===== src/rtl/cache_valid_scanner_pkg.sv =====
// Shared cache geometry constants and the line-scanner state encoding.
package cache_valid_scanner_pkg;

  localparam int CACHE_LINES       = 32;
  localparam int CACHE_INDEX_W     = 5;
  localparam int CACHE_BLOCK_BYTES = 16;

  typedef enum logic [1:0] {
    ST_IDLE = 2'd0,
    ST_SCAN = 2'd1,
    ST_DONE = 2'd2
  } scan_state_e;

endpackage


===== src/rtl/cache_valid_scanner_priority_encoder_32.sv =====
// Combinational 32-bit lowest-set-bit encoder with a nonzero flag.
module priority_encoder_32
  import cache_valid_scanner_pkg::*;
(
  input  logic [CACHE_LINES-1:0]   vec,
  output logic [CACHE_INDEX_W-1:0] index,
  output logic                     nonzero
);

  always_comb begin
    index   = '0;
    nonzero = |vec;
    // Walk from the top down so the lowest set bit is the last write.
    for (int unsigned i = 0; i < CACHE_LINES; i++) begin
      if (vec[CACHE_LINES-1-i]) begin
        index = CACHE_INDEX_W'(CACHE_LINES - 1 - i);
      end
    end
  end

endmodule


===== src/rtl/cache_valid_scanner.sv =====
// Sequential multi-hot to index scanner: emits each set line number, lowest first.
module cache_valid_scanner
  import cache_valid_scanner_pkg::*;
#(
  parameter int LINES   = CACHE_LINES,
  parameter int INDEX_W = CACHE_INDEX_W
) (
  input  logic               clk,
  input  logic               rst,
  input  logic               start,
  input  logic [LINES-1:0]   vector_in,
  output logic               busy,
  output logic               index_valid,
  output logic [INDEX_W-1:0] index_out,
  input  logic               index_ready,
  output logic               done,
  output logic [INDEX_W:0]   count
);

  scan_state_e        state_q, state_d;
  logic [LINES-1:0]   pending_q, pending_d;
  logic [INDEX_W:0]   count_q, count_d;

  logic [INDEX_W-1:0] enc_index;
  logic               enc_nonzero;
  logic [LINES-1:0]   cleared;

  priority_encoder_32 u_enc (
    .vec     (pending_q),
    .index   (enc_index),
    .nonzero (enc_nonzero)
  );

  assign cleared = pending_q & ~(LINES'(1) << enc_index);

  always_comb begin
    state_d   = state_q;
    pending_d = pending_q;
    count_d   = count_q;
    unique case (state_q)
      ST_IDLE: begin
        if (start) begin
          pending_d = vector_in;
          count_d   = '0;
          state_d   = (vector_in != '0) ? ST_SCAN : ST_DONE;
        end
      end
      ST_SCAN: begin
        if (enc_nonzero && index_ready) begin
          pending_d = cleared;
          count_d   = count_q + (INDEX_W+1)'(1);
          if (cleared == '0) begin
            state_d = ST_DONE;
          end
        end
      end
      ST_DONE: state_d = ST_IDLE;
      default: state_d = ST_IDLE;
    endcase
  end

  always_ff @(posedge clk or posedge rst) begin
    if (rst) begin
      state_q   <= ST_IDLE;
      pending_q <= '0;
      count_q   <= '0;
    end else begin
      state_q   <= state_d;
      pending_q <= pending_d;
      count_q   <= count_d;
    end
  end

  always_comb begin
    busy        = (state_q != ST_IDLE);
    index_valid = (state_q == ST_SCAN) && enc_nonzero;
    index_out   = index_valid ? enc_index : '0;
    done        = (state_q == ST_DONE);
    count       = count_q;
  end

endmodule


===== config.mk =====
export PLATFORM = asap7
export DESIGN_NAME = cache_valid_scanner
export DESIGN_NICKNAME = d
export VERILOG_FILES = /design/src/rtl/cache_valid_scanner_pkg.sv /design/src/rtl/cache_valid_scanner_priority_encoder_32.sv /design/src/rtl/cache_valid_scanner.sv
export SDC_FILE = /design/constraint.sdc
export NUM_CORES = 1
export LEC_CHECK = 0
export BUFFER_PORTS_ARGS = -buffer_cell BUFx2_ASAP7_75t_R
export CAP_MARGIN = 30
export CORE_MARGIN = 3
export CORE_UTILIZATION = 59
export CORNER = TC
export CTS_BUF_LIST = BUFx4_ASAP7_75t_R BUFx8_ASAP7_75t_R BUFx16f_ASAP7_75t_R
export DETAILED_ROUTE_END_ITERATION = 12
export PLACE_DENSITY_LB_ADDON = 0.12
export RECOVER_POWER = 50
export SLEW_MARGIN = 20
export SYNTH_ARGS = -nofsm -noshare
export SYNTH_HDL_FRONTEND = slang
export SYNTH_SLANG_ARGS = --single-unit

===== constraint.sdc =====
# times in ps, capacitances in fF
create_clock -name clk -period 540 [get_ports clk]
set_input_delay 81 -clock clk [delete_from_list [all_inputs] [get_ports clk]]
set_output_delay 81 -clock clk [all_outputs]
set_load 1 [all_outputs]

==> results of run 1 <==
-- where the power goes --
group,leakage (nW),internal [W],total (W),switching [W]
registers,6.60,0.0000866,0.000112,0.0000254
clock network,0.844,0.0000213,0.0000511,0.0000298
logic,38.1,0.000103,0.000214,0.000110
-- layout make-up --
cell class              count  share of cell area, %
multi-input cells         285                   53.9
repair buffers             54                   7.32
clock inverters             2                  0.241
well taps                  64                   3.42
tie cells                  40                   3.21
inverters                  37                   2.99
clock buffers               6                   1.12
flip-flops and latches     40                   27.8
-- cells in the mapped netlist (3+ instances only) --
cell         number
BUFx2            12
AO22x1            5
NAND2x1          28
OR3x1             7
OA21x2           15
OR4x1             7
AND3x1           33
OA211x2          13
OR5x1             4
AND5x1            4
DFFASRHQNx1      40
AO21x1           62
AOI21x1          17
INVx1            36
AND2x2           23
AND2x4            6
AO32x1            3
OAI21x1          20
AOI22x1           3
AND4x1           10
AND4x2            6
-- placed cells by master, fill, tap and decap left out, types with 7 or more instances in the layout --
cell type,count
AO21x1,62
BUFx2,50
DFFASRHQNx1,40
TIEHIx1,40
INVx1,36
AND3x1,33
NAND2x1,28
AND2x2,23
OAI21x1,20
AOI21x1,17
OA21x2,15
OA211x2,13
AND4x1,10
OR3x1,7
OR4x1,7
-- registers in the layout, summed over array words and instances (netlist names) --
| signal | cells |
|---|---|
| pending_q | 32 |
| state_q | 2 |
| count | 6 |
-- worst max path at each step --
stage | start | to | slack (ps) | cells past startpoint
6_report | pending_q[25] | state_q[1] | 68 | 11
5_1_grt | pending_q[21] | state_q[1] | 57 | 12
4_1_cts | pending_q[25] | state_q[1] | 73 | 11
3_5_place_dp | pending_q[25] | state_q[1] | 77 | 11
3_3_place_gp | pending_q[21] | state_q[1] | 78 | 12
2_1_floorplan | pending_q[29] | state_q[1] | 110 | 12
-- through the flow --
step,utilization (%),power (W),cells,setup slack (ps)
final,70.4,0.000377,528,67.5
after global routing,70.4,0.000390,528,57.4
after CTS,70.4,0.000374,528,72.6
after detailed placement,69.5,0.000325,520,76.5
after global placement,69.5,0.000324,520,78.2
after floorplan,-,0.000284,420,110
-- kinds of logic (layout without fill, tap and decap cells) --
group / after synthesis / after routing / synth area share (%)
DFF: 40 / 40 / 31.7
AOI/OAI and AO/OA: 147 / 147 / 32.7
xor gates and xnor gates: 2 / 2 / 0.671
other: 1 / 40 / 0.0915
and+or+nand+nor: 136 / 136 / 28.1
buffers and inverters: 55 / 99 / 6.71
-- per-layer routing --
layer	up-vias	GRT usage [%]	share of wire (%)
M4	49	3.21	17
M1	1510	-	-
M3	403	12.4	45
M6	2	0	0
M7	-	0	0
M5	2	2.78	5.9
M2	2261	14.7	32
-- critical path: stages, from the launching register on --
cell and delay [ps]:
DFFASRHQNx1 96, NAND2x1 32, OR3x1 22, AND5x1 51
OA211x2 34, AO21x2 34, AND3x1 35, OA211x2 29
AND4x1 31, AND4x1 35, AND4x1 31, OA21x2 22
==> impl_metrics.env, run 1 <==
export IMPL_cts_buffers=5
export IMPL_grt_ovfl_total=0
export IMPL_drive_gt1_share_pct=29.7
export IMPL_port_buffers=49
export IMPL_routed_wl_um=1300
export IMPL_place_area_um2=53.8
export IMPL_ys_top_cells_by_area="DFFASRHQNx1, AO21x1, AND3x1, NAND2x1, OAI21x1"
export IMPL_route_detailed_drc=0
export IMPL_reg2reg_depth=11
export IMPL_setup_viol=0
export IMPL_gp_congestion=0.628
export IMPL_crit_fanout=8
export IMPL_worst_setup_hold_path_clk_slew_ps=26
export IMPL_cp_end_kind="flop"
export IMPL_multi_input_area_um2=29.4
export IMPL_synth_cell_types=39
export IMPL_diodes=0
export IMPL_finClkSkew_ps=3.72
export IMPL_grt_total_usage_pct=6.74
export IMPL_dieArea_um2=225
export IMPL_syn_area_um2=47.8
export IMPL_num_io_pins=50
export IMPL_leakagePower_nw=45.6
export IMPL_syn_avg_cell_area_um2=0.125
export IMPL_die_h_um=15.0
export IMPL_finalCriticalPeriod_ps=472
export IMPL_root_buffer="BUFx4"
export IMPL_async_flop_share_pct=100
export IMPL_r2r_start="pending_q[25]"
export IMPL_worstSkewPairLatency_ps=57
export IMPL_timing_max_cap_violations=0
export IMPL_cts_resized=0
export IMPL_die_w_um=15.0
export IMPL_drv_slew=0
export IMPL_post_route_period_util_pct=87.5
export IMPL_min_from="vector_in[24]"
export IMPL_vias=4227
export IMPL_peakVddDrop_uv=2190
export IMPL_areaGrowthSynthToFinish_pct=14.1
export IMPL_powerDensity_mw_per_mm2=6900
export IMPL_synth_largest_area_cell="DFFASRHQNx1"
export IMPL_fillers=470
export IMPL_htreeDepth=2
export IMPL_slew_headroom_pct=43.3
export IMPL_detail_route_wl_per_cell_um=2.45
export IMPL_wl_m2_um=410
export IMPL_postCtsSetupRepairBufs=0
export IMPL_ys_seq_area_share_pct=31.7
export IMPL_layout_nets=499
export IMPL_cts_sinks=40
export IMPL_grt_max_degree=41
export IMPL_syn_inst=381
export IMPL_hold_end="pending_q[24]"
export IMPL_worst_setup_path_start_kind="flop"
export IMPL_design_area_um2=54.5
export IMPL_reg2reg_slack_ps=68
export IMPL_dp_hpwl_um=1020
export IMPL_via_per_inst=8.01
export IMPL_final_setup_tns_ps=0
export IMPL_cts_buffer_depth=2
export IMPL_initial_utilization_pct=61.7
export IMPL_cts_tree="done"
export IMPL_yosys_warnings=1
export IMPL_hold_depth=3
export IMPL_wl_m4_um=223
export IMPL_first_pass_iters=4
export IMPL_ys_flop_type="DFFASRHQNx1"
export IMPL_max_freq_mhz=2120
export IMPL_hold_violations=0
export IMPL_ys_ff_latch=40
export IMPL_rsz0062_at_grt="no"
export IMPL_crit_type="flop to flop"
export IMPL_drtAntennaViolNets=0
export IMPL_drt_iter0_drc=164
export IMPL_status="finished, final reports clean"
export IMPL_worstMarginPinSlew_ps=182
export IMPL_ctsHoldBuffers=0
export IMPL_coreArea_um2=77.4
export IMPL_whs_ps=39.0
export IMPL_worstHoldPathType="primary input to flop"
export IMPL_grt_pass1_wl_um=1990
export IMPL_m3_length_um=583
export IMPL_r2r_end="state_q[1]"
export IMPL_regArea_um2=15.2
export IMPL_critPathRequiredTime_ps=581
export IMPL_first_global_vias=3728
export IMPL_rows=32
export IMPL_synth_top_cell_area_share_pct=31.7
export IMPL_crit_arrival_ps=514
Note: power is estimated with default switching activity, not from simulation.
==> run 2: changes to the inputs <==
Settings changed: CORE_MARGIN 3 to unset.
==> run 2 against run 1 <==
Net effect:
- count of clock-buffer cells in the layout stayed put
- clock skew is 0.068 ps higher
- critical path depth is 1 higher
- combinational power hardly changed
- sequential power hardly changed
- hold slack better by 0.33 ps
- design area is 0.11% higher
- total power is 0.43% lower
- worst setup slack worse by 3.9 ps
- routed wire length is 5.4% lower
- clock power hardly changed
- critical endpoint unchanged
==> impl_metrics.env, run 2 (synthesis gave the netlist of run 1 again) <==
export IMPL_cts_resized=0
export IMPL_largest_reg_flops=32
export IMPL_htreeDepth=2
export IMPL_ctsHoldBuffers=0
export IMPL_p_int_w=0.000211
export IMPL_crit_buf_inv=0
export IMPL_die_w_um=11.0
export IMPL_powerDensity_mw_per_mm2=6870
export IMPL_critical_path_top_delay_family="simple AND/OR/NAND/NOR gates"
export IMPL_combinationalPowerShare_pct=56.4
export IMPL_wl_m4_um=163
export IMPL_die_h_um=11.0
export IMPL_final_cells=530
export IMPL_rsz0062_at_grt="no"
export IMPL_final_cell_mix="AO21x1, BUFx2, DFFASRHQNx1, TIEHIx1, INVx1"
export IMPL_drv_slew=0
export IMPL_p_sw_share_pct=43.7
export IMPL_crit_path_cell_trace="AND4x2, OA31x2, OAI21x1, AO21x1, NAND2x1, AND2x2, AND3x1, OA21x2, OA21x2, AND5x1, AND4x1, OA21x2"
export IMPL_slew_headroom_pct=43.5
export IMPL_worst_setup_path_start_kind="flop"
export IMPL_cts_tree="done"
export IMPL_max_freq_mhz=2100
export IMPL_timing_max_cap_violations=0
export IMPL_hold_end="pending_q[11]"
export IMPL_worstMarginPinSlew_ps=181
export IMPL_reg2reg_depth=12
export IMPL_crit_fanout=9
export IMPL_first_global_vias=3818
export IMPL_clkPwrFrac_pct=13.6
export IMPL_worst_setup_hold_path_clk_slew_ps=26
export IMPL_crit_arrival_ps=519
export IMPL_drtAntennaViolNets=0
export IMPL_grt_ovfl_total=0
export IMPL_drt_iter0_drc=147
export IMPL_crit_type="flop to flop"
export IMPL_p_sw_w=0.000164
export IMPL_vias=4224
export IMPL_r2r_start="pending_q[21]"
export IMPL_critPathRequiredTime_ps=583
export IMPL_hold_violations=0
export IMPL_routed_wl_um=1230
export IMPL_post_route_period_util_pct=88.2
export IMPL_finClkSkew_ps=3.78
export IMPL_route_detailed_drc=0
export IMPL_layout_nets=499
export IMPL_place_area_um2=53.9
export IMPL_dieArea_um2=121
export IMPL_min_from="vector_in[11]"
export IMPL_status="finished, final reports clean"
export IMPL_grt_pass1_wl_um=1970
export IMPL_areaGrowthSynthToFinish_pct=14.2
export IMPL_hold_depth=3
export IMPL_setup_slack_ps=63.6
export IMPL_dpl_worst_slack_ps=77.2
export IMPL_design_area_um2=54.6
export IMPL_root_buffer="BUFx4"
export IMPL_num_io_pins=50
export IMPL_leakagePower_nw=45.6
export IMPL_cts_buffers=5
export IMPL_cts_buffer_depth=2
export IMPL_rows=33
export IMPL_detail_route_wl_per_cell_um=2.31
export IMPL_reg2reg_slack_ps=64
export IMPL_finalCriticalPeriod_ps=476
export IMPL_final_setup_tns_ps=0
export IMPL_postCtsSetupRepairBufs=0
export IMPL_port_buffers=49
export IMPL_fillers=476
export IMPL_grt_total_usage_pct=12.6
export IMPL_crit_path_max_incr_delay_ps=95
export IMPL_r2r_end="state_q[1]"
export IMPL_worstHoldPathType="primary input to flop"
export IMPL_cts_sinks=40
export IMPL_initial_utilization_pct=59.9
export IMPL_cp_end_kind="flop"
export IMPL_cpMaxStageDelayCell="DFFASRHQNx1"
export IMPL_seq_power_share_pct=29.9
export IMPL_first_pass_iters=4
export IMPL_coreArea_um2=79.9
export IMPL_dp_cells=522
export IMPL_crit_top_cell="OA21x2"
export IMPL_final_common_cell="AO21x1"
export IMPL_dp_hpwl_um=949
export IMPL_setup_viol=0
export IMPL_worstSkewPairLatency_ps=57
export IMPL_diodes=0
export IMPL_gp_congestion=0.616
export IMPL_grt_max_degree=41
export IMPL_via_per_inst=7.97
export IMPL_peakVddDrop_uv=2270
export IMPL_m3_length_um=609
export IMPL_largest_register="pending_q"
export IMPL_drive_gt1_share_pct=29.7
export IMPL_wl_m2_um=423
==> run 2: cell counts in the layout (fill, tap and decap cells not counted) <==
No cell type changed its count.
==> run 2: layout make-up <==
cell class | count | area [µm²] | area share (%)
inverters | 37 | 1.63 | 2.99
multi-input cells | 285 | 29.4 | 53.8
well taps | 66 | 1.92 | 3.52
tie cells | 40 | 1.75 | 3.20
repair buffers | 54 | 3.99 | 7.32
clock inverters | 2 | 0.131 | 0.240
flip-flops and latches | 40 | 15.2 | 27.8
clock buffers | 6 | 0.612 | 1.12
==> run 2: power by group through the flow <==
stage | Clock [W] | Sequential [W] | Combinational [W]
after floorplan | 0 | 0.000104 | 0.000180
after global placement | 0 | 0.000113 | 0.000206
after detailed placement | 0 | 0.000114 | 0.000207
after CTS | 0.0000514 | 0.000112 | 0.000209
after global routing | 0.0000537 | 0.000114 | 0.000219
final | 0.0000511 | 0.000112 | 0.000212
==> run 2: worst register-to-register path: stages, from the launching register on <==
cell,delay (ps)
DFFASRHQNx1,95
AND4x2,59
OA31x2,34
OAI21x1,11
AO21x1,31
NAND2x1,29
AND2x2,29
AND3x1,32
OA21x2,25
OA21x2,21
AND5x1,43
AND4x1,32
OA21x2,23
==> run 2: worst max path at each step <==
stage | endpoint | startpoint | slack [ps] | cells past startpoint
after CTS | state_q[1] | pending_q[24] | 72 | 11
after floorplan | state_q[1] | pending_q[29] | 110 | 12
after global routing | state_q[1] | pending_q[21] | 59 | 12
final | state_q[1] | pending_q[21] | 64 | 12
after detailed placement | state_q[1] | pending_q[21] | 77 | 12
after global placement | state_q[1] | pending_q[21] | 77 | 12
==> run 2: layer usage <==
metal  track usage (%)  part of all wire (%)  vias up
M6                   0                     0        0
M7                   0                     0        -
M5                2.30                   2.3        0
M4                2.58                    13       37
M2                30.6                    35     2259
M3                25.7                    50      418
M1                   -                     -     1510
==> run 2: metrics by stage <==
stage               util (%)  total power (W)  hold WS, ps
floorplan                  -         0.000284         65.4
global placement        67.5         0.000319         70.2
finish                  68.4         0.000375         39.3
global route            68.4         0.000386         39.7
CTS                     68.4         0.000372         39.7
detailed placement      67.5         0.000321         70.7
==> run 3: changes to the inputs <==
Settings changed: SYNTH_HIERARCHICAL set to 1, SYNTH_MINIMUM_KEEP_SIZE set to 0.
==> run 3 against run 2 <==
Net effect:
- hold slack improved by 1.7 ps
- routed wire length is 10% lower
- global-route usage shrank 1.4 points
- worst setup slack worse by 55 ps
- clock skew increased by 0.052 ps
==> impl_metrics.env, run 3 <==
export IMPL_grt_ovfl_total=0
export IMPL_critPathRequiredTime_ps=595
export IMPL_final_setup_tns_ps=0
export IMPL_cp_end_kind="flop"
export IMPL_wl_m2_um=379
export IMPL_cts_buffer_depth=2
export IMPL_grt_max_degree=41
export IMPL_detail_route_wl_per_cell_um=2.04
export IMPL_diodes=0
export IMPL_via_per_inst=7.33
export IMPL_regArea_um2=15.2
export IMPL_setup_slack_ps=8.75
export IMPL_dieArea_um2=118
export IMPL_drtAntennaViolNets=0
export IMPL_status="finished, final reports clean"
export IMPL_timing_max_cap_violations=0
export IMPL_rows=32
export IMPL_cts_buffers=5
export IMPL_route_detailed_drc=0
export IMPL_largest_reg_flops=32
export IMPL_critical_path_top_delay_family="simple AND/OR/NAND/NOR gates"
export IMPL_drt_iter0_drc=101
export IMPL_final_common_cell="INVx1"
export IMPL_setup_viol=0
export IMPL_dp_hpwl_um=880
export IMPL_m3_length_um=529
export IMPL_ys_ff_latch=40
export IMPL_rsz0062_at_grt="no"
export IMPL_finClkSkew_ps=3.84
export IMPL_layout_nets=512
export IMPL_num_io_pins=50
export IMPL_crit_buf_inv=3
export IMPL_worstSkewPairLatency_ps=57
export IMPL_synth_cell_types=37
export IMPL_crit_fanout=12
export IMPL_slew_headroom_pct=42.9
export IMPL_crit_top_cell="OR5x1"
export IMPL_cts_sinks=40
export IMPL_initial_utilization_pct=61.1
export IMPL_areaGrowthSynthToFinish_pct=15.9
export IMPL_netlist_top_cells_count="INVx1, AO21x1, DFFASRHQNx1"
export IMPL_worst_setup_hold_path_clk_slew_ps=25
export IMPL_crit_path_max_incr_delay_ps=70
export IMPL_fillers=443
export IMPL_syn_avg_cell_area_um2=0.121
export IMPL_largest_register="pending_q"
export IMPL_yosys_warnings=33
export IMPL_ys_seq_area_share_pct=32.6
export IMPL_vias=3958
export IMPL_crit_arrival_ps=586
export IMPL_routed_wl_um=1100
export IMPL_multi_input_area_um2=25.9
export IMPL_max_freq_mhz=1880
export IMPL_syn_inst=385
export IMPL_coreArea_um2=76.0
export IMPL_synth_largest_area_cell="DFFASRHQNx1"
export IMPL_async_flop_share_pct=100
export IMPL_port_buffers=49
export IMPL_ys_top_cells_by_area="DFFASRHQNx1, AO21x1, INVx1, AO221x1, OAI21x1"
export IMPL_wl_m4_um=148
export IMPL_crit_path_cell_trace="INVx1, OR2x2, OR3x1, INVx1, AO21x1, AO21x1, AOI21x1, OR5x1, INVx2, AND2x2, AND2x2, AOI21x1, OR5x1, OR5x1, OA21x2, AO21x2"
export IMPL_dpl_worst_slack_ps=16.0
export IMPL_hold_violations=0
export IMPL_die_h_um=10.9
export IMPL_first_global_vias=3613
export IMPL_synth_most_common_cell="INVx1"
export IMPL_ctsHoldBuffers=0
export IMPL_worstHoldPathType="primary input to flop"
export IMPL_grt_total_usage_pct=11.2
export IMPL_post_route_period_util_pct=98.4
export IMPL_final_cell_mix="INVx1, BUFx2, AO21x1"
export IMPL_htreeDepth=2
export IMPL_syn_area_um2=46.5
export IMPL_synth_top_cell_area_share_pct=32.6
export IMPL_first_pass_iters=4
export IMPL_cpMaxStageDelayCell="DFFASRHQNx1"
export IMPL_worst_setup_path_start_kind="flop"
export IMPL_finalCriticalPeriod_ps=531
export IMPL_die_w_um=10.9
export IMPL_drv_slew=0
export IMPL_grt_pass1_wl_um=1710
export IMPL_crit_type="flop to flop"
export IMPL_worstMarginPinSlew_ps=183
export IMPL_ys_flop_type="DFFASRHQNx1"
export IMPL_gp_congestion=0.637
export IMPL_root_buffer="BUFx4"
export IMPL_drive_gt1_share_pct=25.4
export IMPL_cts_tree="done"
-- run 3: worst paths after layout --
check / start / cells after the start / endpoint / slack, ps
setup / recovery: pending_q[27] / 16 / state_q[0] / 9
hold / removal: vector_in[1] / 3 / pending_q[1] / 41
setup reg to reg: pending_q[27] / 16 / state_q[0] / 9
hold reg to reg: pending_q[27] / 1 / pending_q[27] / 61
max in group asynchronous: rst / 3 / pending_q[20] / 418
min in group asynchronous: rst / 3 / pending_q[11] / 78
-- run 3: cells by family after synthesis --
group / synth area share [%]
other cells: 0.0941
flops: 32.6
buf+inv: 11.5
compound gates: 30.7
xor+xnor: 0.690
simple gates: 24.4
-- run 3: repair_timing --
item | in CTS | in global routing
setup endpoints to repair | 0 | 1
gates resized for setup | 0 | 1
setup buffers | 0 | 3
-- run 3: metrics by stage --
| step | hold WS, ps | instance area (µm²) | instances | util [%] |
|---|---|---|---|---|
| floorplan | 58.0 | 48.2 | 424 | - |
| global placement | 59.7 | 52.9 | 530 | 69.6 |
| detailed placement | 60.6 | 52.9 | 530 | 69.6 |
| CTS | 41.0 | 53.6 | 537 | 70.5 |
| global route | 41.0 | 53.9 | 540 | 70.8 |
| finish | 41.1 | 53.9 | 540 | 70.8 |
-- run 3: cell type report --
cell class | instances | area share, %
multi-input combinational | 244 | 48.1
sequential | 40 | 28.2
timing repair buffer | 64 | 9.04
inverter | 81 | 6.77
tap | 64 | 3.47
tie | 40 | 3.25
clock buffer | 5 | 0.947
clock inverter | 2 | 0.271
-- run 3: tightest hold or removal path: stages --
cell	delay, ps
BUFx2	16
INVx1	8
OAI22x1	9
-- run 3: layer usage --
layer / part of all wire [%] / global-route usage, % / vias to the layer above
M1: - / - / 1481
M2: 34 / 26.0 / 2096
M3: 48 / 22.1 / 334
M4: 13 / 3.28 / 47
M5: 4.1 / 3.54 / 0
M6: 0 / 0 / 0
M7: 0 / 0 / -
Power of run 3 is not shown: default switching activity piles up to over one toggle a cycle in this logic, so the estimate is an artifact.
